$ cat config.mk
export PLATFORM = asap7
export DESIGN_NAME = cmp_track
export DESIGN_NICKNAME = d
export VERILOG_FILES = /design/src/rtl/cmp_track.sv
export SDC_FILE = /design/constraint.sdc
export NUM_CORES = 1
export LEC_CHECK = 0
export BUFFER_PORTS_ARGS = -buffer_cell BUFx2_ASAP7_75t_R
export CELL_PAD_IN_SITES_DETAIL_PLACEMENT = 1
export CELL_PAD_IN_SITES_GLOBAL_PLACEMENT = 2
export CORE_MARGIN = 1.2
export CORE_UTILIZATION = 41
export CORNER = TC
export DETAILED_ROUTE_END_ITERATION = 7
export GPL_TIMING_DRIVEN = 0
export MAX_ROUTING_LAYER = M5
export PLACE_DENSITY_LB_ADDON = 0.2
export SYNTH_ARGS = -nofsm -noshare
export SYNTH_HDL_FRONTEND = slang
export SYNTH_SLANG_ARGS = --single-unit
$ cat constraint.sdc
# times in ps, capacitances in fF
create_clock -name clk -period 795 [get_ports clk]
set_input_delay 39.75 -clock clk [delete_from_list [all_inputs] [get_ports clk]]
set_output_delay 39.75 -clock clk [all_outputs]
set_load 2 [all_outputs]
$ cat src/rtl/cmp_track.sv
// cmp_track: multi-channel threshold comparator with hysteresis and a
// persistence filter. Each channel runs its own debounce FSM. There are two
// register stages (raw compare, then FSM/outputs), so results appear 2 cycles
// after the input beat.

module cmp_track_lane #(
    parameter int WIDTH   = 8,
    parameter int SIGNED  = 1,
    parameter int PERSIST = 3
) (
    input  logic             clk,
    input  logic             rst_n,
    input  logic             clear,
    input  logic             v_in,
    input  logic             v1,
    input  logic [WIDTH-1:0] x,
    input  logic [WIDTH-1:0] y,
    input  logic [WIDTH-1:0] hyst,
    output logic             hi,
    output logic             rise,
    output logic             fall,
    output logic             eq
);
    // Two guard bits keep y+hyst from wrapping in either signedness.
    localparam int EW    = WIDTH + 2;
    localparam int CNT_W = $clog2(PERSIST + 1);

    typedef enum logic [1:0] {BELOW, RISING, ABOVE, FALLING} state_t;
    typedef struct packed {
        logic up;
        logic dn;
        logic eq;
    } raw_t;

    logic              xs, ys;
    logic signed [EW-1:0] xe, ye, he, yh;
    raw_t              raw, s1;
    state_t            state, state_n;
    logic [CNT_W-1:0]  cnt, cnt_n, cnt_inc;
    logic              rise_n, fall_n;

    assign xs      = (SIGNED != 0) & x[WIDTH-1];
    assign ys      = (SIGNED != 0) & y[WIDTH-1];
    assign xe      = {{2{xs}}, x};
    assign ye      = {{2{ys}}, y};
    assign he      = {2'b00, hyst};
    assign yh      = ye + he;
    assign cnt_inc = cnt + CNT_W'(1);

    // Raw compare against the hysteresis band; the band itself is neutral.
    always_comb begin
        raw    = '0;
        raw.up = xe > yh;
        raw.dn = xe < ye;
        raw.eq = (x == y);
    end

    // Stage 1: capture raw conditions on accepted beats.
    always_ff @(posedge clk or negedge rst_n) begin
        if (!rst_n)      s1 <= '0;
        else if (clear)  s1 <= '0;
        else if (v_in)   s1 <= raw;
    end

    // Debounce FSM next state; only consumed on stage-1 valid beats.
    always_comb begin
        state_n = state;
        cnt_n   = cnt;
        rise_n  = 1'b0;
        fall_n  = 1'b0;
        case (state)
            BELOW: begin
                cnt_n = '0;
                if (s1.up) begin
                    if (PERSIST == 1) begin
                        state_n = ABOVE;
                        rise_n  = 1'b1;
                    end else begin
                        state_n = RISING;
                        cnt_n   = CNT_W'(1);
                    end
                end
            end
            RISING: begin
                if (!s1.up) begin
                    state_n = BELOW;
                    cnt_n   = '0;
                end else if (cnt_inc == CNT_W'(PERSIST)) begin
                    state_n = ABOVE;
                    rise_n  = 1'b1;
                    cnt_n   = '0;
                end else begin
                    cnt_n = cnt_inc;
                end
            end
            ABOVE: begin
                cnt_n = '0;
                if (s1.dn) begin
                    if (PERSIST == 1) begin
                        state_n = BELOW;
                        fall_n  = 1'b1;
                    end else begin
                        state_n = FALLING;
                        cnt_n   = CNT_W'(1);
                    end
                end
            end
            FALLING: begin
                if (!s1.dn) begin
                    state_n = ABOVE;
                    cnt_n   = '0;
                end else if (cnt_inc == CNT_W'(PERSIST)) begin
                    state_n = BELOW;
                    fall_n  = 1'b1;
                    cnt_n   = '0;
                end else begin
                    cnt_n = cnt_inc;
                end
            end
            default: begin
                state_n = BELOW;
                cnt_n   = '0;
            end
        endcase
    end

    // Stage 2: state/count advance on valid beats; pulses last one cycle.
    always_ff @(posedge clk or negedge rst_n) begin
        if (!rst_n) begin
            state <= BELOW;
            cnt   <= '0;
            hi    <= 1'b0;
            rise  <= 1'b0;
            fall  <= 1'b0;
            eq    <= 1'b0;
        end else if (clear) begin
            state <= BELOW;
            cnt   <= '0;
            hi    <= 1'b0;
            rise  <= 1'b0;
            fall  <= 1'b0;
            eq    <= 1'b0;
        end else begin
            rise <= v1 & rise_n;
            fall <= v1 & fall_n;
            if (v1) begin
                state <= state_n;
                cnt   <= cnt_n;
                hi    <= (state_n == ABOVE) || (state_n == FALLING);
                eq    <= s1.eq;
            end
        end
    end
endmodule

module cmp_track #(
    parameter int WIDTH   = 8,
    parameter int CH      = 4,
    parameter int SIGNED  = 1,
    parameter int PERSIST = 3
) (
    input  logic                clk,
    input  logic                rst_n,
    input  logic                clear,
    input  logic                in_valid,
    input  logic [CH*WIDTH-1:0] x,
    input  logic [CH*WIDTH-1:0] y,
    input  logic [WIDTH-1:0]    hyst,
    output logic                out_valid,
    output logic [CH-1:0]       hi,
    output logic [CH-1:0]       rise,
    output logic [CH-1:0]       fall,
    output logic [CH-1:0]       eq
);
    // vld_pipe[0] marks stage-1 data, vld_pipe[STAGES] is the output stage.
    localparam int STAGES = 1;

    logic [STAGES:0] vld_pipe;

    // Valid shift register; clear drops everything in flight and the new beat.
    always_ff @(posedge clk or negedge rst_n) begin
        if (!rst_n)      vld_pipe <= '0;
        else if (clear)  vld_pipe <= '0;
        else             vld_pipe <= {vld_pipe[STAGES-1:0], in_valid};
    end

    assign out_valid = vld_pipe[STAGES];

    for (genvar gi = 0; gi < CH; gi++) begin : g_lane
        cmp_track_lane #(
            .WIDTH  (WIDTH),
            .SIGNED (SIGNED),
            .PERSIST(PERSIST)
        ) u_lane (
            .clk  (clk),
            .rst_n(rst_n),
            .clear(clear),
            .v_in (in_valid),
            .v1   (vld_pipe[0]),
            .x    (x[gi*WIDTH +: WIDTH]),
            .y    (y[gi*WIDTH +: WIDTH]),
            .hyst (hyst),
            .hi   (hi[gi]),
            .rise (rise[gi]),
            .fall (fall[gi]),
            .eq   (eq[gi])
        );
    end
endmodule

Word level (Yosys, flattened, before mapping). Index checks and enable logic that the tools add are counted.

Input bits: 76. Flip-flop bits (word level): 46. Output and inout bits: 17. Logic and storage cells: 220.

Add/sub/neg operators: 8. Reductions and logical operators: 10. Muxes and demuxes: 121. Bitwise logic cells: 8. Equality and inequality tests: 28. Order comparisons: 8.

Operators with widths (number): 2-bit 2-to-1 mux (53); 2-bit case mux with 4 select lines (8); 1-bit 2-to-1 mux (52); 8-bit by 9-bit adder with 10-bit output (4); 2-bit == test, second input constant (20); 8-bit by 10-bit greater-than comparator with 1-bit output (4); 8-bit == test (4); 8-bit less-than comparator (4); 3-bit 2-to-1 mux (8); 2-bit by 1-bit adder with 2-bit output, second input constant (4); 1-bit bitwise AND (8); 2-bit by 1-bit == test with 1-bit output, second input constant (4); 2-bit zero test (4); 1-bit logical OR (4); 2-bit nonzero test (2).

Logic depth before layout (Yosys ltp). Gate-level depths: netlist of the first run.

Depth after elaboration: 9. Gate-level depth with buffers: 15. Mapped depth without buffers: 13.

By module. A second synthesis of the first run with hierarchy kept.

Cells, all modules: 657. Area, all modules: 81.925 sq um.

Modules (own cells, without submodules): cmp_track_lane (g_lane[0].u_lane ...) (cells each 157, area each 19.493 sq um, seq. area each 3.791 sq um, instances 3); cmp_track_lane (g_lane[3].u_lane) (cells each 178, area each 22.264 sq um, seq. area each 3.791 sq um, instances 1); cmp_track (cells each 8, area each 1.181 sq um, seq. area each 0.758 sq um, instances 1).

Worst setup path before layout of the first run. Ideal clock, no wire load.

Path type: input port to flip-flop. Start: in hyst[0]. End: reg g_lane[0].u_lane.s1[2] (netlist name). Stages: 15. Path slack: 346.0 ps. Data required time: 776.2 ps. Arrival time: 430.2 ps. Library setup time: 18.8 ps. Buffers on the path: 2. Cell sequence: BUFx3 -> BUFx2 -> NAND2x1 -> FAx1 -> INVx1 -> FAx1 -> FAx1 -> INVx1 -> MAJx2 -> MAJx2 -> MAJx2 -> AO21x1 -> OR4x1 -> AOI22x1 -> OR3x1.

Cells in the longest elaborated chain, start to end: 4.

RTL lines: start, declared (RTL line 168) `input logic [WIDTH-1:0] hyst,`; 8-bit by 9-bit adder with 10-bit output (RTL line 47) `assign yh = ye + he;`; 8-bit by 10-bit greater-than comparator with 1-bit output (RTL line 53) `raw.up = xe > yh;`; 3-bit 2-to-1 mux (RTL line 62) `else if (v_in) s1 <= raw;`; 3-bit 2-to-1 mux (RTL line 61) `else if (clear) s1 <= '0;`; end signal, assigned (RTL line 62); end, declared (RTL line 37) `raw_t raw, s1;`.

Every way passes these cells. The select of a mux whose other input is x is not followed. A chain may end at the register's enable or synchronous reset.

Worst setup path in the final report of the first run. Same ends and word-level chain as after synthesis.

==> results of run 1 <==
==> cell usage in the layout (no fill, tap or decap), types with 16 or more instances in the layout <==
master	n
MAJx2	38
TIEHIx1	42
INVx1	103
NOR2x1	16
OA211x2	22
BUFx2	113
XOR2x2	19
XNOR2x2	59
AO21x1	36
NAND2x1	44
AND2x2	25
OR3x1	28
OR2x2	22
DFFASRHQNx1	42
AND4x1	16
==> power by group through the flow <==
stage	sequential, uW	clock (uW)	combinational, uW
6_report	39.6	35.7	125
3_3_place_gp	40.7	0	124
2_1_floorplan	40.5	0	104
4_1_cts	39.6	36.7	125
3_5_place_dp	40.8	0	125
5_1_grt	39.7	38.0	131
==> registers in the layout (all words and copies together), names as in the netlist <==
signal	cells
vld_pipe	2
g_lane.u_lane.cnt	8
g_lane.u_lane.state	8
g_lane.u_lane.eq	4
g_lane.u_lane.s1	12
g_lane.u_lane.rise	4
g_lane.u_lane.fall	4
==> cell usage after synthesis (3+ instances only) <==
cell type    count
AO221x1         14
AND4x1          16
BUFx2           38
OAI22x1          6
BUFx3           10
XNOR2x2         59
AND3x1          14
OA22x2           4
NOR2x1          16
AO32x1          13
AOI221x1         4
OR2x2           22
NAND2x1         44
OR5x1            7
AO21x1          36
AOI22x1          8
XOR2x2          19
OA21x2          12
NAND3x1          7
AO22x1          11
FAx1             6
MAJx2           38
AND2x2          25
OA221x2          3
INVx1          103
DFFASRHQNx1     42
AO31x2           5
BUFx4f           4
AOI21x1         12
OR4x1           14
AOI211x1         3
OA211x2         22
OR3x1           28
AND5x1           3
OAI21x1          9
==> final cells by class <==
class	count	area, um2	share of cell area, %
Clock inverter	1	0.0729	0.0762
Multi-Input combinational cell	492	59.5	62.2
Clock buffer	6	0.685	0.716
Tie cell	42	1.84	1.92
Timing Repair Buffer	75	5.47	5.71
Inverter	103	4.51	4.71
Sequential cell	42	15.9	16.6
Tap cell	104	3.03	3.17
Buffer	55	4.67	4.88
==> cells by family (layout without fill, tap and decap cells) <==
family                     count (synthesis)  in the layout
adders and majority gates                 44             44
xor gates and xnor gates                  80             80
and+or+nand+nor                          199            199
other                                      1             42
DFF                                       42             42
AOI/OAI and AO/OA                        169            169
buffers and inverters                    158            240
==> metal layers <==
| metal | global-route usage [%] | share of wire [%] | vias up |
|---|---|---|---|
| M1 | - | - | 2599 |
| M2 | 19.3 | 43 | 3635 |
| M3 | 17.5 | 49 | 243 |
| M4 | 1.41 | 5.0 | 52 |
| M5 | 1.83 | 2.6 | 0 |
| M6 | - | 0 | 0 |
| M7 | - | 0 | - |
==> per-stage QoR <==
step,instance area (um2),std cells,setup WS [ps],hold slack (ps)
2_1_floorplan,86.4,734,346,18.6
3_3_place_gp,94.9,913,321,56.6
3_5_place_dp,94.9,913,315,57.8
4_1_cts,95.7,920,376,7.04
5_1_grt,95.7,920,362,7.10
6_report,95.7,920,380,8.58
==> worst max-delay path: cells and delay by family <==
kind	cells	cell delay, ps
buffers and inverters	4	103
AOI/OAI and AO/OA	2	44
adders and majority gates	6	186
and+or+nand+nor	3	81
==> worst max path at each step <==
stage,end,from
final,g_lane[0].u_lane.s1[2],hyst[0]
after global routing,g_lane[0].u_lane.s1[2],hyst[0]
after floorplan,g_lane[0].u_lane.s1[2],hyst[0]
after detailed placement,g_lane[0].u_lane.s1[2],hyst[0]
after global placement,g_lane[0].u_lane.s1[2],hyst[0]
after CTS,g_lane[0].u_lane.s1[2],hyst[0]
==> summary.txt, run 1 <==
Finish
  – Fin nets: 898
  – Final Util: 47.6%
  – Layout Area Growth over Synthesis: 13.1%
  – Layout fillers: 1414
  – ANT cells: 0
  – Share of layout cells above drive strength 1: 43.4%

Pwr
  – Reg power frac: 19.8%
  – Clock power frac: 17.8%
  – Final Power: 200 uW
  – Leakage: 0.0674 uW
  – Combinational power share: 62.4%
  – Max VDD drop: 0.754 mV
  – Psw: 82.2 uW
  – P_int: 118 uW
  – Switching part of the total: 41.1%
  – Power per cell area: 2090 nW/um2

Yosys
  – Post-Syn Instances: 693
  – Main combinational cell family by area after synthesis: compound AO/OA/AOI/OAI gates
  – Compound-Gate Fraction of Synth Area: 25.5%
  – Synthesized area per cell: 0.122 um2
  – Count of cell types in the netlist: 45
  – Async set-reset flop share out of synthesis: 100%
  – XOR/XNOR share of the synthesized area: 15.2%
  – Top cell type's share of synthesized area: 18.8%
  – Yosys warning count: 1
  – Flops & latches, synth: 42
  – Top cells by area, synth: DFFASRHQNx1, XNOR2x2, MAJx2, INVx1, NAND2x1
  – Seq/Total Area, Yosys: 18.8%
  – Syn Std Cell Area: 84.6 um2
  – Simple-gate portion of the synthesized area: 22.2%
  – Adder-Cell Fraction of Synth Area: 7.34%
  – Main synth FF type: DFFASRHQNx1
  – Area leader, netlist: DFFASRHQNx1

CTS
  – Max H-tree Level: 2
  – Post-CTS sizing: 0
  – Root buffer cell: BUFx4
  – Total CTS buffers: 5
  – CTS tree: done
  – Worst-path clk slew: 25 ps
  – Skew-Pair Late Insertion Delay: 57 ps
  – Post-CTS Setup Inserts: 0
  – Clk sinks: 42
  – Hold Buf Count CTS: 0
  – Clk buf depth: 2

STA
  – Minimum clock period: 415 ps
  – FMAX: 2.41 GHz
  – Worst-Margin Slew: 193 ps
  – Final setup fails: 0
  – Slew Viols, Final: 0
  – Fin crit share: 52.2%
  – Final hold vios: 0
  – RSZ-0062 raised after global routing: false
  – Slew headroom: 39.7%
  – Fin Setup TNS: 0 ps
  – Worst Skew: 3.92 ps

Hold path
  – Hold EP: g_lane[2].u_lane.state[1]
  – Worst min-delay path class: in -> reg
  – Hold Crit Depth: 2
  – Hold path start: clear

Critical path
  – RR Startpoint: g_lane[3].u_lane.cnt[0]
  – Crit path capture type: flop
  – Setup CP Type: in -> reg
  – Crit-path slowest cell: BUFx2
  – Worst path required time: 836 ps
  – Crit-path max cell delay: 42 ps
  – Critical path arrival: 456 ps
  – R2r endpoint: g_lane[3].u_lane.state[1]
  – CP Cell Sequence: BUFx3 -> BUFx2 -> NAND2x1 -> FAx1 -> INVx1 -> FAx1 -> FAx1 -> INVx1 -> MAJx2 -> MAJx2 -> MAJx2 -> AO21x1 -> OR4x1 -> AOI22x1 -> OR3x1
  – Worst r2r path cells: 5
  – CP max FO: 10
  – Flop2flop setup slack: 581 ps
  – CP Launch Type: primary input

Die
  – Core area: 201 um2
  – Io pins: 93
  – Initial core utilization: 42.1%
  – Die area: 281 um2
  – Die W: 16.8 um
  – Die Y: 16.8 um
  – Cell Rows: 52

Routing
  – Residual DRC: 0
  – ANT nets after route: 0
  – Number of vias per cell: 7.10
  – Detailed-route via count: 6529
  – WL M4: 97 um
  – Avg WL per Cell: 2.12 um
  – M3 wire len: 960 um
  – Routed wire length: 1950 um
  – DRT Pass-1 Iters: 4
  – WL M2: 840 um
  – Iter 0 DRT Violations: 117

Job
  – # Max-Cap Violations: 0

Outcome
  – Outcome: finished clean

Placed design
  – Dpl hpwl: 1670 um
  – PortBufs: 75
  – Gpl congestion: 0.614

Global route
  – First-pass GRT wire length: 3130 um
  – Largest net degree at the start of global routing: 43
  – Vias in the first global route: 6497
  – GR Util All Layers: 10.8%
  – Grt ovf: 0
Note: power is estimated with default switching activity, not from simulation.
==> inputs of run 2 (changes only) <==
- CORE_UTILIZATION: 41 -> 38
- clock period: 795 -> 410 ps (I/O delays scaled with it)
==> run 2 against run 1 <==
Compared with the run above: global-route usage fell by 0.39 points; via count rose by 0.69%; combinational power up 95%; worst setup slack got worse by 340 ps; sequential cell count is the same; largest power group unchanged.
==> summary.txt, run 2 (synthesized netlist as in run 1, its figures left out) <==
CTS
  – Clk buf depth: 2 (unchanged)
  – Root buffer cell: BUFx4
  – Post-CTS sizing: 0 (unchanged)
  – Worst-path clk slew: 22 ps (-3 ps)
  – Total CTS buffers: 5 (unchanged)
  – Skew-Pair Late Insertion Delay: 56 ps (about the same)
  – Max H-tree Level: 2 (unchanged)
  – CTS tree: done
  – Hold Buf Count CTS: 4 (+4)
  – Post-CTS Setup Inserts: 0 (unchanged)
  – Clk sinks: 42 (unchanged)

Die
  – Io pins: 93 (unchanged)
  – Die area: 300 um2 (+6.8%)
  – Die Y: 17.3 um (+3.3%)
  – Initial core utilization: 39.1% (-3.0 points)
  – Core area: 217 um2 (+7.8%)
  – Cell Rows: 54 (+3.8%)
  – Die W: 17.3 um (+3.3%)

STA
  – Fin Setup TNS: 0 ps (unchanged)
  – FMAX: 2.70 GHz
  – Minimum clock period: 370 ps
  – Tightest hold margin: 4.35 ps (-4.23 ps)
  – Slew headroom: 38.1% (-1.6 points)
  – Final setup fails: 0 (unchanged)
  – Fin crit share: 90.3%
  – Final hold vios: 0 (unchanged)
  – Worst Skew: 3.00 ps (-0.918 ps)
  – RSZ-0062 raised after global routing: false
  – Worst-Margin Slew: 198 ps (+5.13 ps)
  – Slew Viols, Final: 0 (unchanged)

Pwr
  – Psw: 160 uW (+95%)
  – Switching part of the total: 41.1% (+0.044 points)
  – Combinational power share: 62.6% (+0.2 points)
  – P_int: 230 uW (+95%)
  – Power per cell area: 4050 nW/um2 (+94%)
  – Leakage: 0.0679 uW (+0.73%)
  – Max VDD drop: 1.73 mV (+130%)
  – Clock power frac: 17.7% (about the same)
  – Reg power frac: 19.7% (about the same)

Critical path
  – Flop2flop setup slack: 199 ps (-383 ps)
  – Setup CP Type: in -> reg
  – Crit path capture type: flop
  – Crit-path slowest cell: FAx1
  – CP max FO: 10 (unchanged)
  – Critical path arrival: 410 ps (-46 ps)
  – Crit-path max cell delay: 41 ps (about the same)
  – CP Cell Sequence: BUFx3 -> BUFx6f -> NAND2x2 -> FAx1 -> INVx1 -> FAx1 -> FAx1 -> INVx1 -> MAJx2 -> MAJx2 -> MAJx2 -> OR3x1 -> OR3x1 -> AOI22x1 -> OR3x1
  – CP Launch Type: primary input
  – Worst path required time: 450 ps (-386 ps)

Placed design
  – PortBufs: 75 (unchanged)
  – Gpl congestion: 0.600 (-2.3%)
  – Dpl hpwl: 1700 um (+1.7%)

Routing
  – Routed wire length: 2000 um (+2.7%)
  – Iter 0 DRT Violations: 131 (+12%)
  – DRT Pass-1 Iters: 4 (unchanged)
  – WL M2: 853 um (+1.5%)
  – Number of vias per cell: 7.08 (-0.18%)
  – Avg WL per Cell: 2.16 um (+1.8%)
  – Residual DRC: 0 (unchanged)
  – WL M4: 97 um (unchanged)
  – M3 wire len: 995 um (+3.6%)
  – Detailed-route via count: 6574 (+0.69%)
  – ANT nets after route: 0 (unchanged)

Finish
  – Layout Area Growth over Synthesis: 13.7%
  – Largest regs: g_lane.u_lane.s1 x12, g_lane.u_lane.cnt x8, g_lane.u_lane.state x8
  – Layout fillers: 1478 (+4.5%)
  – Area taken by multi-input logic gates: 59.6 um2 (about the same)
  – Most frequent cells in the layout: BUFx2, INVx1, XNOR2x2
  – Fin nets: 902 (+0.45%)
  – Biggest register: g_lane.u_lane.s1
  – Commonest non-fill, non-tap cell in the layout: BUFx2
  – Register area: 15.9 um2 (unchanged)
  – Max reg flops: 12 (unchanged)
  – ANT cells: 0 (unchanged)
  – Share of layout cells above drive strength 1: 43.9% (+0.52 points)

Global route
  – Largest net degree at the start of global routing: 43 (unchanged)
  – Vias in the first global route: 6486 (-0.17%)
  – First-pass GRT wire length: 3210 um (+2.6%)
  – Grt ovf: 0 (unchanged)
  – GR Util All Layers: 10.4% (-0.39 points)

Hold path
  – Worst min-delay path class: in -> reg

Outcome
  – Outcome: finished clean

Job
  – # Max-Cap Violations: 0 (unchanged)
run 2: cell types whose count changed in the layout (fill, tap and decap cells not counted), sizes merged:
cell,previous run,this run
BUF,136,140
run 2: critical path: cells and delay by family:
family / cells / cell delay, ps
adder cells (fa/ha/maj): 6 / 183
AND/OR/NAND/NOR: 4 / 99
buffers and inverters: 4 / 88
AO/OA/AOI/OAI: 1 / 14
run 2: routing by layer:
layer | vias to the layer above | GRT usage [%] | share of wire [%]
M7 | - | - | 0
M6 | 0 | - | 0
M5 | 0 | 1.65 | 2.7
M4 | 47 | 1.34 | 4.8
M3 | 233 | 17.0 | 50
M2 | 3687 | 18.7 | 43
M1 | 2607 | - | -
run 2: cell type report:
class	instances	area share, %
multi-input combinational	492	61.9
sequential	42	16.5
timing repair buffer	79	5.98
buffer	55	4.92
inverter	103	4.70
tap	108	3.27
tie	42	1.91
clock buffer	6	0.712
clock inverter	1	0.0757
run 2: final timing paths:
path	to	start	cells after the start
max	g_lane[0].u_lane.s1[2]	hyst[0]	15
min	g_lane[1].u_lane.s1[1]	y[15]	3
max reg2reg	g_lane[3].u_lane.state[1]	g_lane[3].u_lane.cnt[0]	5
min reg2reg	g_lane[1].u_lane.s1[0]	g_lane[1].u_lane.s1[0]	1
max in group asynchronous	g_lane[3].u_lane.cnt[0]	rst_n	2
min in group asynchronous	g_lane[0].u_lane.fall	rst_n	2
run 2: metrics by stage:
stage | setup slack (ps) | util [%] | std cells | total power [uW] | cell area [um2]
after floorplan | 2.94 | - | 734 | 281 | 86.6
after global placement | -15.9 | 44.0 | 917 | 319 | 95.2
after detailed placement | -22.3 | 44.0 | 917 | 323 | 95.2
after CTS | 38.4 | 44.5 | 928 | 393 | 96.2
after global routing | 18.6 | 44.5 | 928 | 408 | 96.2
final | 39.8 | 44.5 | 928 | 390 | 96.2
run 2: power groups by stage:
stage | clock (uW) | combinational (uW) | sequential (uW)
2_1_floorplan | 0 | 203 | 78.5
6_report | 69.0 | 244 | 76.7
3_3_place_gp | 0 | 241 | 78.9
5_1_grt | 74.5 | 256 | 76.9
3_5_place_dp | 0 | 244 | 79.0
4_1_cts | 70.9 | 245 | 76.7
==> inputs of run 3 (changes only) <==
- CELL_PAD_IN_SITES_DETAIL_PLACEMENT: 1 -> not set
- CELL_PAD_IN_SITES_GLOBAL_PLACEMENT: 2 -> not set
- CORE_UTILIZATION: 38 -> 59
==> run 3 against run 2 <==
Compared with the run above: power rose by 0.55%; worst hold slack lost 2.2 ps; critical path type unchanged; core utilization increased by 25 points; largest power group unchanged; register-to-register slack worse by 4 ps; combinational power hardly changed; via count rose by 0.87%; worst setup slack improved by 1.8 ps; critical endpoint unchanged; count of clock-buffer cells in the layout did not move; critical path depth unchanged; clock power grew 5.1%.
==> summary.txt, run 3 (synthesized netlist as in run 1, its figures left out) <==
Outcome
  – Outcome: finished clean

STA
  – Final setup fails: 0 (unchanged)
  – Slew headroom: 44.7% (+6.6 points)
  – Worst-Margin Slew: 177 ps (-21.0 ps)
  – Final hold vios: 0 (unchanged)
  – Slew Viols, Final: 0 (unchanged)
  – Worst Skew: 3.85 ps (+0.849 ps)
  – Fin worst setup slack: 41.6 ps (+1.83 ps)
  – Minimum clock period: 368 ps (-1.83 ps)
  – RSZ-0062 raised after global routing: false
  – Fin crit share: 89.8% (-0.45 points)
  – Fin Setup TNS: 0 ps (unchanged)
  – FMAX: 2.71 GHz (+0.50%)

Global route
  – Largest net degree at the start of global routing: 43 (unchanged)
  – GR Util All Layers: 13.1% (+2.7 points)
  – Grt ovf: 0 (unchanged)
  – First-pass GRT wire length: 2830 um (-12%)
  – Vias in the first global route: 6223 (-4.1%)

CTS
  – Post-CTS sizing: 0 (unchanged)
  – Worst-path clk slew: 25 ps (+3 ps)
  – Clk sinks: 42 (unchanged)
  – Total CTS buffers: 5 (unchanged)
  – Max H-tree Level: 2 (unchanged)
  – Skew-Pair Late Insertion Delay: 57 ps (about the same)
  – Root buffer cell: BUFx4
  – Clk buf depth: 2 (unchanged)
  – CTS tree: done

Routing
  – Avg WL per Cell: 1.92 um (-11%)
  – Residual DRC: 0 (unchanged)
  – Routed wire length: 1740 um (-13%)
  – DRT Pass-1 Iters: 4 (unchanged)
  – WL M4: 149 um (+54%)
  – M3 wire len: 898 um (-9.7%)
  – Top Metal Used: M5
  – ANT nets after route: 0 (unchanged)
  – Iter 0 DRT Violations: 150 (+15%)
  – Number of vias per cell: 7.31 (+3.2%)
  – Detailed-route via count: 6631 (+0.87%)
  – WL M2: 643 um (-25%)

Critical path
  – Largest delay contributor family on the critical path: adder cells
  – Setup CP Type: in -> reg
  – CP Cell Sequence: BUFx3 -> BUFx6f -> NAND2x2 -> FAx1 -> INVx1 -> FAx1 -> FAx1 -> INVx1 -> MAJx2 -> MAJx2 -> MAJx2 -> AO21x1 -> OR4x1 -> AOI22x1 -> OR3x1
  – Buffer and inverter count on the worst path: 4 (unchanged)
  – Crit-path slowest cell: OR4x1
  – Worst path required time: 451 ps (about the same)
  – CP max FO: 10 (unchanged)
  – Worst r2r path cells: 5 (unchanged)
  – CP Depth: 15 (unchanged)
  – CP Launch Type: primary input
  – Crit-path max cell delay: 40 ps (about the same)
  – Crit path capture type: flop
  – Critical path arrival: 409 ps (about the same)

Finish
  – Layout Area Growth over Synthesis: 13.0%
  – Final Util: 69.1% (+25 points)
  – Biggest register: g_lane.u_lane.s1
  – Design Area, Final: 95.7 um2 (-0.59%)
  – Max reg flops: 12 (unchanged)
  – Share of layout cells above drive strength 1: 44.0% (+0.068 points)
  – Post-Layout Cell Count: 907 (-2.3%)
  – ANT cells: 0 (unchanged)
  – Commonest non-fill, non-tap cell in the layout: BUFx2
  – Largest regs: g_lane.u_lane.s1 x12, g_lane.u_lane.cnt x8, g_lane.u_lane.state x8
  – Fin nets: 902 (unchanged)
  – Most frequent cells in the layout: BUFx2, INVx1, XNOR2x2

Die
  – Die Y: 14.4 um (-17%)
  – Initial core utilization: 61.1% (+22 points)
  – Cell Rows: 43 (-20%)
  – Die area: 207 um2 (-31%)
  – Die W: 14.4 um (-17%)
  – Core area: 139 um2 (-36%)
  – Io pins: 93 (unchanged)

Hold path
  – Worst min-delay path class: in -> reg
  – Hold Crit Depth: 3 (unchanged)

Placed design
  – Placed inst area: 94.6 um2 (-0.67%)
  – Dpl hpwl: 1470 um (-13%)
  – Placed Instances: 895 (-2.4%)
  – PortBufs: 75 (unchanged)
  – Gpl congestion: 0.651 (+8.6%)
  – Place WS: -17.8 ps (+4.48 ps)

Pwr
  – Leakage: 0.0679 uW (+0.11%)
  – Max VDD drop: 1.80 mV (+4.2%)
  – Power per cell area: 4100 nW/um2 (+1.1%)

Job
  – # Max-Cap Violations: 0 (unchanged)
## run 3: stage by stage
stage	power, uW	hold WS [ps]
6_report	392	2.18
5_1_grt	407	0.592
4_1_cts	392	0.802
3_5_place_dp	320	50.5
3_3_place_gp	316	50.1
2_1_floorplan	281	-0.663
## run 3: area by class of cell
| type | count | area, um2 |
|---|---|---|
| Buffer | 55 | 4.74 |
| Clock buffer | 6 | 0.685 |
| Clock inverter | 2 | 0.146 |
| Fill cell | 741 | 42.9 |
| Inverter | 103 | 4.52 |
| Multi-Input combinational cell | 492 | 59.6 |
| Sequential cell | 42 | 15.9 |
| Tap cell | 86 | 2.51 |
| Tie cell | 42 | 1.84 |
| Timing Repair Buffer | 79 | 5.76 |
## run 3: path summary, 6_finish.rpt
kind                                                  end                    start  slack, ps
max in group asynchronous          g_lane[3].u_lane.s1[0]                    rst_n        365
worst min-delay path            g_lane[2].u_lane.state[1]                    clear          2
worst min register to register     g_lane[1].u_lane.s1[0]   g_lane[1].u_lane.s1[0]         56
worst max register to register  g_lane[3].u_lane.state[1]  g_lane[3].u_lane.cnt[0]        194
worst max-delay path               g_lane[0].u_lane.s1[2]                  hyst[0]         42
min in group asynchronous             g_lane[0].u_lane.eq                    rst_n         10
## run 3: timing repair
| item | in CTS | in global routing |
|---|---|---|
| setup buffers | 0 | 0 |
| endpoints found under the setup margin | 0 | 0 |
| hold buffers | 4 | 0 |
| hold endpoints to repair | 46 | 0 |
## run 3: worst min-delay path: cells and delay by family
kind                   cells  cell delay, ps
AOI/OAI and AO/OA          1              12
buffers and inverters      2              42
## run 3: where the power goes
| part | switching, uW | internal [uW] | total, uW |
|---|---|---|---|
| clock | 40.3 | 32.2 | 72.5 |
| sequential | 3.22 | 73.4 | 76.7 |
| combinational | 118 | 125 | 243 |
## run 3: layer usage
layer / track usage, % / vias up
M3: 21.7 / 359
M7: - / -
M5: 2.05 / 0
M2: 22.7 / 3612
M6: - / 0
M4: 2.08 / 52
M1: - / 2608
